**src/rtl/fpu_pkg.sv**
```systemverilog
// fpu_pkg: shared constants for the FP issue scheduler.
//   Unit codes drive the writeback result mux (wb_unit).
//   Latencies are measured from accept to writeback.
//   SQRT_LAT is the longest latency, so it sets the depth of the slot array.
package fpu_pkg;

  localparam logic [2:0] UNIT_ADSB = 3'd0;
  localparam logic [2:0] UNIT_MULT = 3'd1;
  localparam logic [2:0] UNIT_CVRT = 3'd2;
  localparam logic [2:0] UNIT_SQRT = 3'd3;
  localparam logic [2:0] UNIT_LOAD = 3'd4;

  localparam int ADSB_LAT = 3;
  localparam int MULT_LAT = 2;
  localparam int CVRT_LAT = 2;
  localparam int LOAD_LAT = 2;
  localparam int SQRT_LAT = 8;

  localparam int SLOT_DEPTH = SQRT_LAT;
  localparam int SLOT_IDX_W = $clog2(SLOT_DEPTH);
  localparam int LAT_W      = $clog2(SLOT_DEPTH + 1);
  localparam int RD_W       = 5;
  localparam int UNIT_W     = 3;
  localparam int SLOT_W     = 1 + RD_W + UNIT_W + 1;

  typedef struct packed {
    logic              v;
    logic [RD_W-1:0]   rd;
    logic [UNIT_W-1:0] unit;
    logic              to_int;
  } wb_slot_t;

  function automatic logic [LAT_W-1:0] unit_lat(input logic [UNIT_W-1:0] unit);
    case (unit)
      UNIT_ADSB: unit_lat = LAT_W'(ADSB_LAT);
      UNIT_MULT: unit_lat = LAT_W'(MULT_LAT);
      UNIT_CVRT: unit_lat = LAT_W'(CVRT_LAT);
      UNIT_SQRT: unit_lat = LAT_W'(SQRT_LAT);
      UNIT_LOAD: unit_lat = LAT_W'(LOAD_LAT);
      default:   unit_lat = '0;
    endcase
  endfunction

endpackage

```
**src/rtl/fpu_wb_slots.sv**
```systemverilog
// fpu_wb_slots: writeback reservation shift register.
//   clk, rstn   clock, synchronous active-low reset
//   ins_en      write ins_slot into q[ins_idx] (overrides the shifted value)
//   query_lat   latency of the candidate op; query_busy = q[query_lat].v
//               (always 0 for latencies that are 0 or reach past the array)
//   head        q[0], the slot writing back this cycle
module fpu_wb_slots
  import fpu_pkg::*;
(
  input  logic                  clk,
  input  logic                  rstn,
  input  logic                  ins_en,
  input  logic [SLOT_IDX_W-1:0] ins_idx,
  input  wb_slot_t              ins_slot,
  input  logic [LAT_W-1:0]      query_lat,
  output logic                  query_busy,
  output wb_slot_t              head
);

  wb_slot_t q [SLOT_DEPTH];

  always_ff @(posedge clk) begin
    if (!rstn) begin
      for (int k = 0; k < SLOT_DEPTH; k++) q[k] <= '0;
    end else begin
      for (int k = 0; k < SLOT_DEPTH - 1; k++) q[k] <= q[k+1];
      q[SLOT_DEPTH-1] <= '0;
      if (ins_en) q[ins_idx] <= ins_slot;
    end
  end

  // q[L] now lands in q[L-1] next cycle, i.e. the same writeback cycle the new op wants.
  always_comb begin
    query_busy = 1'b0;
    for (int k = 1; k < SLOT_DEPTH; k++) begin
      if (query_lat == LAT_W'(k)) query_busy = q[k].v;
    end
  end

  assign head = q[0];

endmodule

```
**src/rtl/fpu_issue_sched.sv**
```systemverilog
// fpu_issue_sched: in-order FP issue scheduler.
//   issue_valid/issue_ready  decode handshake (ready is combinational)
//   is_adsb..is_load         unit select, at most one high
//   reg_write, is_ftoi       destination is the FP file / integer file
//   use_rs1/use_rs2, rs1/rs2, rd  operand and destination indices
//   sqrt_start, sqrt_busy    sqrt unit control and status
//   wb_valid/wb_rd/wb_unit/wb_to_int  registered writeback to the FP regfile mux
module fpu_issue_sched
  import fpu_pkg::*;
(
  input  logic        clk,
  input  logic        rstn,
  input  logic        issue_valid,
  output logic        issue_ready,
  input  logic        is_adsb,
  input  logic        is_mult,
  input  logic        is_cvrt,
  input  logic        is_sqrt,
  input  logic        is_load,
  input  logic        reg_write,
  input  logic        is_ftoi,
  input  logic        use_rs1,
  input  logic        use_rs2,
  input  logic [4:0]  rs1,
  input  logic [4:0]  rs2,
  input  logic [4:0]  rd,
  output logic        sqrt_start,
  output logic        sqrt_busy,
  output logic        wb_valid,
  output logic [4:0]  wb_rd,
  output logic [2:0]  wb_unit,
  output logic        wb_to_int
);

  logic [31:0]           pend;
  logic [31:0]           pend_set;
  logic [31:0]           pend_clr;
  logic [LAT_W-1:0]      sqrt_cnt;
  logic [UNIT_W-1:0]     unit_sel;
  logic [LAT_W-1:0]      lat;
  logic [LAT_W-1:0]      lat_m1;
  logic                  has_unit;
  logic                  takes_slot;
  logic                  port_busy;
  logic                  fp_wb;
  logic                  raw1;
  logic                  raw2;
  logic                  waw;
  logic                  accept;
  logic                  ins_en;
  wb_slot_t              ins_slot;
  wb_slot_t              head;

  always_comb begin
    unit_sel = UNIT_ADSB;
    if (is_mult)      unit_sel = UNIT_MULT;
    else if (is_cvrt) unit_sel = UNIT_CVRT;
    else if (is_sqrt) unit_sel = UNIT_SQRT;
    else if (is_load) unit_sel = UNIT_LOAD;
  end

  assign has_unit   = is_adsb | is_mult | is_cvrt | is_sqrt | is_load;
  // Ops writing nowhere (or with no unit) never reach the writeback port.
  assign takes_slot = has_unit & (reg_write | is_ftoi);
  assign lat        = unit_lat(unit_sel);
  assign lat_m1     = lat - LAT_W'(1);

  // Regfile is write-through, so a result writing back this cycle satisfies a read.
  assign fp_wb = head.v & ~head.to_int;
  assign raw1  = use_rs1 & pend[rs1] & ~(fp_wb & (head.rd == rs1));
  assign raw2  = use_rs2 & pend[rs2] & ~(fp_wb & (head.rd == rs2));
  assign waw   = takes_slot & reg_write & ~is_ftoi & pend[rd];

  assign sqrt_busy   = (sqrt_cnt != '0);
  assign issue_ready = rstn & ~raw1 & ~raw2 & ~waw & ~(takes_slot & port_busy)
                     & ~(takes_slot & is_sqrt & sqrt_busy);
  assign accept      = issue_valid & issue_ready;
  assign ins_en      = accept & takes_slot;
  assign sqrt_start  = ins_en & is_sqrt;

  always_comb begin
    ins_slot        = '0;
    ins_slot.v      = 1'b1;
    ins_slot.rd     = rd;
    ins_slot.unit   = unit_sel;
    ins_slot.to_int = is_ftoi;
  end

  fpu_wb_slots u_slots (
    .clk        (clk),
    .rstn       (rstn),
    .ins_en     (ins_en),
    .ins_idx    (lat_m1[SLOT_IDX_W-1:0]),
    .ins_slot   (ins_slot),
    .query_lat  (lat),
    .query_busy (port_busy),
    .head       (head)
  );

  assign pend_set = (ins_en & reg_write & ~is_ftoi) ? (32'd1 << rd) : 32'd0;
  assign pend_clr = fp_wb ? (32'd1 << head.rd) : 32'd0;

  always_ff @(posedge clk) begin
    if (!rstn) begin
      pend     <= '0;
      sqrt_cnt <= '0;
    end else begin
      pend <= (pend & ~pend_clr) | pend_set;
      if (sqrt_start)
        sqrt_cnt <= LAT_W'(SQRT_LAT - 1);
      else if (sqrt_busy)
        sqrt_cnt <= sqrt_cnt - LAT_W'(1);
    end
  end

  assign wb_valid  = head.v;
  assign wb_rd     = head.rd;
  assign wb_unit   = head.unit;
  assign wb_to_int = head.to_int;

endmodule

```
**config.mk**
```make
export PLATFORM = asap7
export DESIGN_NAME = fpu_issue_sched
export DESIGN_NICKNAME = d
export VERILOG_FILES = /design/src/rtl/fpu_pkg.sv /design/src/rtl/fpu_wb_slots.sv /design/src/rtl/fpu_issue_sched.sv
export SDC_FILE = /design/constraint.sdc
export NUM_CORES = 1
export LEC_CHECK = 0
export BUFFER_PORTS_ARGS = -buffer_cell BUFx2_ASAP7_75t_R
export CAP_MARGIN = 20
export CORE_MARGIN = 1
export CORE_UTILIZATION = 55
export CORNER = TC
export CTS_CLUSTER_DIAMETER = 15
export DETAILED_ROUTE_END_ITERATION = 6
export PLACE_DENSITY = 0.77
export SLEW_MARGIN = 10
export SYNTH_ARGS = -nofsm -noshare
export SYNTH_HDL_FRONTEND = slang
export SYNTH_SLANG_ARGS = --single-unit
export TNS_END_PERCENT = 10
```
**constraint.sdc**
```tcl
# times in ps, capacitances in fF
create_clock -name clk -period 320 [get_ports clk]
set_input_delay 16 -clock clk [delete_from_list [all_inputs] [get_ports clk]]
set_output_delay 16 -clock clk [all_outputs]
set_load 2 [all_outputs]
```
==> summary.txt, run 1 <==
Finish
  – Commonest non-fill, non-tap cell in the layout: DFFHQNx1
  – Commonest cells after routing, fill and taps aside: DFFHQNx1, BUFx3, NOR2x1
  – Final #Nets: 790
  – Number of fillers in the final layout: 696
  – Diode count: 0
  – Share of cells above drive strength 1: 41.62%
  – Layout Area Growth over Synthesis: 24.27%

Clocking
  – Htree depth: 4
  – Total CTS buffers: 17
  – CTS max path bufs: 2
  – CTS root buf: BUFx4
  – Clock sinks: 116
  – Clock transition at path regs: 15 ps
  – CTS tree: done
  – Clock Latency Late Sink: 84 ps

Place
  – GPL Wtd Cong: 0.6565
  – Dpl hpwl: 1.321 mm
  – Pre-CTS setup slack: -37.04 ps
  – IO buf count: 39

Power
  – Power Density: 11270 nW/um^2
  – Worst vdd ir: 5.190 mV
  – Pleak: 97.01 nW

GRT
  – Largest net degree at the start of global routing: 56
  – GRT Residual Overflow: 0
  – Vias in the first global route: 5753
  – First-pass GRT wire length: 2.754 mm
  – Tot GR Track Use: 11.04%

Drt
  – Drt via density: 7.130
  – Wl on M2: 610 um
  – M3 wire length: 810 um
  – # DRC: 0
  – DR WL M4: 268 um
  – Pre-Repair DR Iteration Count: 4
  – Routed WL: 1.735 mm
  – Total number of vias: 6160
  – DR iter-0 viols: 204
  – Routed Antenna Nets: 0
  – Wire per inst: 2.008 um

Yosys
  – Top_reg_cell synth: DFFHQNx1
  – XOR/XNOR Fraction of Synth Area: 1.200%
  – Post-synthesis adder-cell area fraction: 0%
  – Post-synth cell types: 40
  – Compound-Gate Fraction of Synth Area: 23.36%
  – Syn Nets: 653
  – Largest family of logic cells by synthesized area: simple AND/OR/NAND/NOR gates
  – Sequential area share after synthesis: 42.18%
  – Simple-gate share of the synthesized area: 24.89%
  – Post-Syn Instances: 626
  – Post-Syn Area per Cell: 0.1281 um^2
  – FF+latch count, synth: 116
  – Post-synth ARST share: 0%
  – Mapped Area: 80.19 um^2
  – Yosys warnings: 1

Setup path
  – Crit path DAT: 400 ps
  – Critical path cell sequence: NAND2x1, OA211x2, OA33x2, AO221x1, OA211x2, AOI21x1, BUFx6f, AND3x1, BUFx3
  – Setup Crit Path Kind: flop to output port
  – Crit path buffers/inverters: 2
  – Most used cell, CP: OA211x2
  – Critical path peak fanout: 5
  – Startpoint Class: flop
  – Kind of cell adding the most delay to the critical path: compound AO/OA/AOI/OAI gates
  – Crit path max-delay cell type: DFFHQNx1
  – CP endpoint kind: output port
  – Largest stage delay, worst path: 70 ps
  – Critical Path RT: 304 ps
  – Worst reg2reg setup slack: -68 ps

STA
  – Final Cycle Share: 130.1%
  – Rel. slew slack: 69.48%
  – RSZ-0062 raised after global routing: yes
  – Min setup slack post-route: -96.41 ps
  – Worst Max-Slew Pin Slew: 97.66 ps
  – Setup TNS: -2882 ps
  – Final setup fails: 66
  – Fin. max-slew vios: 0
  – Fmax: 2401 MHz
  – Clock Skews: 6.961 ps
  – Minimum clock period after layout: 416.4 ps
  – Final Hold Violating Endpoints: 0

Floorplan
  – Ports: 40
  – Die height: 14.07 um
  – Die width: 14.07 um
  – Core Area: 143.1 um^2
  – Initial Util: 56.05%
  – Site Rows: 44
  – Die area: 198.1 um^2

Min path
  – Worst Hold Class: input port to flop

Run
  – Max Cap Violations: 0

Outcome
  – Failing checks: negative setup slack
  – Outcome: finished with violations
[through the flow]
stage          cell area, um^2  utilization (%)  total power [mW]  hold WS [ps]  std cells
2_1_floorplan            80.19                -            0.5596         23.03        626
3_5_place_dp             90.78            63.45            0.6039         45.57        806
4_1_cts                  99.36            69.46             1.124        0.1387        861
5_1_grt                  99.65            69.66             1.147        0.8020        864
3_3_place_gp             90.78            63.45            0.6016         45.20        806
6_report                 99.65            69.66             1.123         3.358        864
[what timing repair did]
action                                  4_1_cts  5_1_grt
endpoints found under the hold margin        28        2
pin swaps                                    15        5
setup buffers                                 3        1
endpoints found under the setup margin       65       66
cloned                                        1        0
resized for setup                            13        2
hold buffers                                 19        2
[worst min-delay path, cell delays in order]
cell and delay (ps):
BUFx2 21, BUFx6f 21, AND3x1 18, AO21x1 21
[power breakdown]
group          total (mW)  switching, mW  internal [mW]
clock               0.522          0.211          0.311
sequential          0.449        0.00409          0.445
combinational       0.152         0.0771         0.0750
[registers in the layout (all words and copies together), names as in the netlist]
| name | flops |
|---|---|
| pend | 32 |
| u_slots.q | 80 |
| sqrt_cnt | 4 |
[cell type report]
class                      count  area (um^2)  area share, %
sequential                   116        33.83          33.94
multi-input combinational    396        40.08          40.22
timing repair buffer         155        13.47          13.52
clock inverter                12        1.939          1.946
tap                           88        2.566          2.575
inverter                      76        3.368          3.380
tie                            1      0.04374        0.04389
clock buffer                  20        4.359          4.375
[final timing paths]
kind	from	to	cells past startpoint
max	pend[22]	issue_ready	9
min	rd[1]	pend[26]	4
max reg2reg	pend[22]	pend[28]	10
min reg2reg	u_slots.q[4][0]	u_slots.q[3][0]	1
[logic make-up after synthesis]
kind of cell / count (synthesis)
and+or+nand+nor: 220
other: 1
AOI/OAI and AO/OA: 169
buffers and inverters: 114
xor gates and xnor gates: 6
DFF: 116
[per-layer routing]
metal / share of wire [%] / global-route usage [%]
M2: 35 / 25.79
M3: 47 / 21.35
M4: 15 / 3.865
M5: 2.6 / 2.872
M6: 0 / 0
M7: 0 / 0
[cell usage after synthesis, types with 8 or more instances]
cell,n,area share (%)
OR3x1,17,1.9
DFFHQNx1,116,42
INVx1,75,4.1
AND3x1,34,3.7
AO21x1,55,6.0
NAND2x1,38,4.1
OA211x2,72,10
OR4x1,15,1.9
AND2x2,19,2.1
OA21x2,8,1.0
NOR2x1,76,8.3
AND4x1,9,1.1
BUFx2,28,2.5
AO21x2,10,1.3
Power figures use the tool's default switching activity.
==> run 2, diff against run 1 <==
Settings changed: SYNTH_HIERARCHICAL set to 1, SYNTH_MINIMUM_KEEP_SIZE set to 0.
==> run 2 against run 1 <==
  * The flow still finishes with violations (negative setup slack)
  * Critical path type is now flop to flop
  * Clock skew fell by 0.82 ps
  * Sequential power about the same
  * Critical endpoint is now u_slots/q[4][9]
  * Count of clock-buffer cells in the layout increased by 4
==> summary.txt, run 2 <==
Finish
  – Share of cells above drive strength 1: 38.30% (-3.3 points)
  – Largest regs: u_slots/q x80, pend x32, sqrt_cnt x4
  – Final #Nets: 947 (+20%)
  – Commonest non-fill, non-tap cell in the layout: INVx1
  – Commonest cells after routing, fill and taps aside: INVx1, DFFHQNx1, AND3x1
  – Biggest register: u_slots/q
  – Max FFs per register: 80 (unchanged)
  – Layout Area Growth over Synthesis: 20.02%
  – Post-Layout Cell Count: 1028 (+19%)
  – Fin area: 112.5 um^2 (+13%)
  – Core Util, Final: 66.68% (-3.0 points)
  – Diode count: 0 (unchanged)

Outcome
  – Outcome: finished with violations
  – Failing checks: negative setup slack

Drt
  – Wire per inst: 2.171 um (+8.1%)
  – M3 wire length: 1.081 mm (+33%)
  – DR WL M4: 296 um (+10%)
  – # DRC: 0 (unchanged)
  – DR iter-0 viols: 232 (+14%)
  – Routed Antenna Nets: 0 (unchanged)
  – Wl on M2: 798 um (+31%)
  – Pre-Repair DR Iteration Count: 4 (unchanged)
  – Total number of vias: 7717 (+25%)
  – Routed WL: 2.232 mm (+29%)
  – Drt via density: 7.507 (+5.3%)

Setup path
  – Crit path max-delay cell type: DFFHQNx1
  – Critical path peak fanout: 8 (+3)
  – Most used cell, CP: AND3x1
  – Largest stage delay, worst path: 63 ps (-7 ps)
  – Startpoint Class: flop
  – Setup Crit Path Kind: flop to flop
  – Crit path DAT: 523 ps (+122 ps)
  – Critical path cell sequence: NAND2x1, OA211x2, OR3x1, AND3x1, AO21x1, AO21x1, OR3x1, OAI21x1, AND2x4, AND3x1, BUFx6f, INVx6, OR5x2, AND3x1, AO21x2
  – R2R cell count: 15 (+5)
  – CP endpoint kind: flop
  – Critical Path RT: 396 ps (+92 ps)

STA
  – Setup TNS: -10960 ps (-8078 ps)
  – Final Cycle Share: 139.4% (+9.3 points)
  – Final setup fails: 117 (+77%)
  – Rel. slew slack: 29.71% (-40 points)
  – Hold Slack: 3.927 ps (+0.5697 ps)
  – Worst Max-Slew Pin Slew: 224.9 ps (+127.3 ps)
  – Clock Skews: 6.145 ps (-0.8159 ps)
  – Fmax: 2241 MHz (-6.7%)
  – Minimum clock period after layout: 446.2 ps (+29.81 ps)
  – Final Hold Violating Endpoints: 0 (unchanged)
  – Fin. max-slew vios: 0 (unchanged)
  – RSZ-0062 raised after global routing: yes
  – Min setup slack post-route: -126.2 ps (-29.81 ps)

Floorplan
  – Initial Util: 55.56% (-0.50 points)
  – Die height: 15.05 um (+6.9%)
  – Die width: 15.05 um (+6.9%)
  – Site Rows: 48 (+9.1%)
  – Die area: 226.6 um^2 (+14%)
  – Core Area: 168.7 um^2 (+18%)
  – Ports: 40 (unchanged)

Yosys
  – Most common cell in the netlist: INVx1
  – FF+latch count, synth: 116 (unchanged)
  – Synth area leaders: DFFHQNx1, AND3x1, OA211x2
  – Area leader, netlist: DFFHQNx1
  – Sequential area share after synthesis: 36.10% (-6.1 points)
  – Post-Syn Area per Cell: 0.1192 um^2 (-6.9%)
  – Yosys warnings: 33 (+32)
  – Post-Syn Instances: 786 (+26%)
  – Post-synth top area share: 36.10% (-6.1 points)
  – Post-synth top cells: INVx1, DFFHQNx1, AND3x1
  – Post-synth cell types: 45 (+13%)
  – Top_reg_cell synth: DFFHQNx1
  – Mapped Area: 93.71 um^2 (+17%)
  – Post-synth ARST share: 0% (unchanged)

Clocking
  – Total CTS buffers: 17 (unchanged)
  – Clock sinks: 116 (unchanged)
  – Clock Latency Late Sink: 85 ps (about the same)
  – Htree depth: 4 (unchanged)
  – CTS max path bufs: 2 (unchanged)
  – CTS tree: done
  – CTS root buf: BUFx4
  – Clock transition at path regs: 14 ps (about the same)

GRT
  – First-pass GRT wire length: 3.365 mm (+22%)
  – Tot GR Track Use: 11.73% (+0.70 points)
  – GRT Residual Overflow: 0 (unchanged)
  – Vias in the first global route: 6897 (+20%)
  – Largest net degree at the start of global routing: 113 (+100%)

Power
  – Power Total: 1.159 mW (+3.2%)
  – Worst vdd ir: 5.309 mV (+2.3%)
  – Power Density: 10310 nW/um^2 (-8.6%)
  – Pleak: 113.1 nW (+17%)

Place
  – Pre-CTS setup slack: -138.9 ps (-101.8 ps)
  – Placed Area: 104.8 um^2 (+15%)
  – IO buf count: 39 (unchanged)
  – Placed cells: 981 (+22%)
  – Dpl hpwl: 1.634 mm (+24%)
  – GPL Wtd Cong: 0.6284 (-4.3%)

Run
  – Max Cap Violations: 0 (unchanged)

Min path
  – Hold path depth: 4 (unchanged)
  – Worst Hold Class: input port to flop
==> run 2: changes by cell type in the layout (fill, tap and decap cells not counted), sizes merged, moves of 10 or more <==
cell	delta
AO21	+35
NAND2	+14
AND2	+11
NOR2	-67
INV	+66
AND3	+65
AOI21	+10
==> run 2: final cells by class <==
type                    instances  area, um^2
repair buffers                155       13.92
clock buffers                  24       5.045
inverters                     144       6.474
well taps                      96       2.799
clock inverters                 7      0.6561
fillers                       813       56.19
flip-flops and latches        116       33.83
tie cells                      11      0.4811
multi-input cells             475       49.27
==> run 2: where the power goes <==
| part | switching, mW | internal [mW] |
|---|---|---|
| registers | 0.00384 | 0.444 |
| clock network | 0.191 | 0.340 |
| logic | 0.0902 | 0.0904 |
| total | 0.285 | 0.874 |
==> run 2: routing by layer <==
layer | up-vias | share of wire [%] | GRT usage, %
M7 | - | 0.090 | 0.1258
M6 | 2 | 0 | 0
M5 | 2 | 2.4 | 2.989
M4 | 50 | 13 | 3.654
M3 | 624 | 48 | 23.63
M2 | 4074 | 36 | 26.67
M1 | 2965 | - | -
==> run 2: final timing paths <==
path | start | endpoint | slack, ps
setup / recovery | u_slots/q[3][9] | u_slots/q[4][9] | -126
hold / removal | issue_valid | sqrt_cnt[1] | 4
setup reg to reg | u_slots/q[3][9] | u_slots/q[4][9] | -126
hold reg to reg | sqrt_cnt[3] | sqrt_cnt[3] | 59
==> run 2: repair_timing <==
item / 4_1_cts / 5_1_grt
resized for setup: 11 / 5
hold buffers: 8 / 0
pin swaps: 63 / 32
setup buffers: 3 / 0
endpoints found under the setup margin: 117 / 117
gates cloned: 2 / 3
endpoints found under the hold margin: 38 / 0
==> run 2: logic make-up (layout without fill, tap and decap cells) <==
kind of cell | count (synthesis) | in the layout | share of synthesized area, %
compound gates | 217 | 217 | 25.72
buf+inv | 198 | 330 | 12.43
flops | 116 | 116 | 36.10
other cells | 2 | 11 | 0.09336
xor+xnor | 9 | 9 | 1.540
simple gates | 244 | 249 | 24.12
==> run 2: worst max-delay path: cells and delay by family (launching register included) <==
family	cells	cell delay (ps)
AND/OR/NAND/NOR	8	217
AO/OA/AOI/OAI	5	119
flip-flops	1	63
buffers and inverters	2	36
==> run 3, diff against run 2 <==
Settings changed: MAX_ROUTING_LAYER set to M5.
==> run 3 against run 2 <==
  * Die area unchanged
  * Register-to-register slack got worse by 3 ps
  * Critical path depth unchanged
  * Count of clock-buffer cells in the layout decreased by 2
  * Largest cell class unchanged
  * Routed wire length increased by 1.7%
  * The run still ends with negative setup slack unresolved
  * Clock power increased by 10%
  * Critical path type unchanged
  * Sequential power about the same
==> summary.txt, run 3 (synthesis gave the netlist of run 2 again) <==
Outcome
  – Outcome: finished with violations
  – Failing checks: negative setup slack

Run
  – Max Cap Violations: 0 (unchanged)

Clocking
  – Clock transition at path regs: 16 ps (about the same)
  – CTS max path bufs: 2 (unchanged)
  – Htree depth: 4 (unchanged)
  – CTS root buf: BUFx4
  – Clock Latency Late Sink: 84 ps (about the same)
  – Total CTS buffers: 17 (unchanged)
  – Clock sinks: 116 (unchanged)
  – CTS tree: done

Setup path
  – CP Launch Point: u_slots/q[3][9]
  – Critical path cell sequence: NAND2x1, OA211x2, OR3x1, AND3x1, AO21x1, AO21x1, OR3x1, OAI21x1, AND2x4, AND3x1, BUFx6f, NAND3x1, OR3x2, AND3x1, AO21x1
  – R2R cell count: 15 (unchanged)
  – Levels on crit path: 15 (unchanged)
  – Worst reg2reg setup slack: -130 ps (-3 ps)
  – Largest stage delay, worst path: 64 ps (about the same)
  – Startpoint Class: flop
  – CP endpoint kind: flop
  – Setup Crit Path Kind: flop to flop
  – Critical Path RT: 397 ps (about the same)
  – Crit path max-delay cell type: DFFHQNx1
  – Critical path peak fanout: 10 (+2)
  – Crit path buffers/inverters: 1 (-1)
  – Reg-to-Reg Start: u_slots/q[3][9]
  – Crit path DAT: 526 ps (+4 ps)
  – RR Endpoint: u_slots/q[6][0]
  – Worst Setup EP: u_slots/q[6][0]
  – Kind of cell adding the most delay to the critical path: simple AND/OR/NAND/NOR gates

GRT
  – Largest net degree at the start of global routing: 113 (unchanged)
  – First-pass GRT wire length: 3.449 mm (+2.5%)
  – GRT Residual Overflow: 0 (unchanged)
  – Vias in the first global route: 7054 (+2.3%)
  – Tot GR Track Use: 15.61% (+3.9 points)

Floorplan
  – Ports: 40 (unchanged)
  – Core Area: 168.7 um^2 (unchanged)
  – Initial Util: 55.56% (unchanged)
  – Die width: 15.05 um (unchanged)
  – Site Rows: 48 (unchanged)
  – Die area: 226.6 um^2 (unchanged)
  – Die height: 15.05 um (unchanged)

Drt
  – # DRC: 0 (unchanged)
  – Pre-Repair DR Iteration Count: 4 (unchanged)
  – DR iter-0 viols: 191 (-18%)
  – Routed WL: 2.269 mm (+1.7%)
  – Routed Antenna Nets: 0 (unchanged)
  – Drt via density: 7.579 (+0.96%)
  – Wire per inst: 2.205 um (+1.6%)
  – Total number of vias: 7799 (+1.1%)

Place
  – GPL Wtd Cong: 0.7079 (+13%)
  – Pre-CTS setup slack: -143.0 ps (-4.082 ps)
  – Placed cells: 980 (-0.10%)
  – Dpl hpwl: 1.650 mm (+0.97%)
  – IO buf count: 39 (unchanged)

Finish
  – Post-Layout Cell Count: 1029 (+0.097%)
  – Core Util, Final: 67.89% (+1.2 points)
  – Diode count: 0 (unchanged)
  – Biggest register: u_slots/q
  – Commonest cells after routing, fill and taps aside: INVx1, DFFHQNx1, AND3x1
  – Final #Nets: 947 (unchanged)
  – Max FFs per register: 80 (unchanged)
  – Commonest non-fill, non-tap cell in the layout: INVx1
  – Number of fillers in the final layout: 817 (+0.49%)
  – Share of cells above drive strength 1: 38.48% (+0.17 points)
  – Largest regs: u_slots/q x80, pend x32, sqrt_cnt x4
  – Layout Area Growth over Synthesis: 22.20%

Power
  – Worst vdd ir: 4.956 mV (-6.6%)
  – Pleak: 114.7 nW (+1.4%)
  – Power Density: 10640 nW/um^2 (+3.2%)
  – Power Total: 1.218 mW (+5.1%)

STA
  – Setup TNS: -11344 ps (-383.9 ps)
  – Minimum clock period after layout: 449.6 ps (+3.361 ps)
  – Final Hold Violating Endpoints: 0 (unchanged)
  – RSZ-0062 raised after global routing: yes
  – Fmax: 2224 MHz (-0.75%)
  – Final setup fails: 117 (unchanged)
  – Min setup slack post-route: -129.6 ps (-3.361 ps)
  – Worst Max-Slew Pin Slew: 183.7 ps (-41.24 ps)
  – Final Cycle Share: 140.5% (+1.1 points)
  – Clock Skews: 5.420 ps (-0.7256 ps)
  – Rel. slew slack: 42.60% (+13 points)
  – Fin. max-slew vios: 0 (unchanged)

Min path
  – Worst Hold Class: input port to flop
## run 3: cell types whose count changed in the layout (fill, tap and decap cells not counted), moves of 2 or more
cell	delta
CKINVDCx5p33	+2
BUFx3	-3
INVx3	-2
BUFx10	-3
BUFx24	+2
AND5x2	+2
CKINVDCx6p67	+2
AND5x1	-2
## run 3: layer usage
metal  routed length, um  part of all wire [%]  up-vias  GRT usage [%]
M5                    45                   2.0        0          2.572
M4                   271                    12       51          3.236
M1                     -                     -     2966              -
M2                   816                    36     4189          27.48
M7                     0                     0        -              -
M6                     0                     0        0              -
M3                  1135                    50      593          24.77
## run 3: what timing repair did
action	4_1_cts	5_1_grt
pin swaps	92	26
setup buffers	2	1
resized for setup	13	8
endpoints found under the hold margin	37	1
gates cloned	3	2
endpoints found under the setup margin	117	117
hold buffers	8	1
## run 3: worst min-delay path by stage
stage	depth (start not counted)	from	end
global route	4	rd[1]	u_slots/q[7][5]
finish	4	rd[1]	u_slots/q[7][5]
global placement	2	is_ftoi	u_slots/q[7][0]
floorplan	1	is_ftoi	u_slots/q[7][0]
detailed placement	2	is_ftoi	u_slots/q[7][0]
CTS	4	rd[1]	u_slots/q[7][5]
## run 3: worst reg2reg max path, delay by kind of cell (launching register included)
kind	cells	stage delay [ps]
flops	1	64
simple gates	9	238
buf+inv	1	25
compound gates	5	118
## run 3: report_power, final
| group | switching (mW) | internal (mW) |
|---|---|---|
| logic | 0.0921 | 0.0929 |
| clock network | 0.216 | 0.370 |
| registers | 0.00382 | 0.443 |
| total | 0.312 | 0.905 |
## run 3: per-stage QoR
stage	hold WS (ps)	instance area [um^2]
6_report	4.337	114.5
3_3_place_gp	53.23	104.7
2_1_floorplan	23.06	94.33
3_5_place_dp	53.57	104.7
5_1_grt	2.089	114.5
4_1_cts	1.692	113.4
## run 3: layout make-up
| class | instances | area [um^2] | share of cell area (%) |
|---|---|---|---|
| clock inverter | 10 | 1.954 | 1.706 |
| inverter | 144 | 6.459 | 5.640 |
| clock buffer | 22 | 5.234 | 4.571 |
| tie | 11 | 0.4811 | 0.4202 |
| multi-input combinational | 475 | 49.62 | 43.33 |
| sequential | 116 | 33.83 | 29.54 |
| timing repair buffer | 155 | 14.14 | 12.35 |
| tap | 96 | 2.799 | 2.445 |
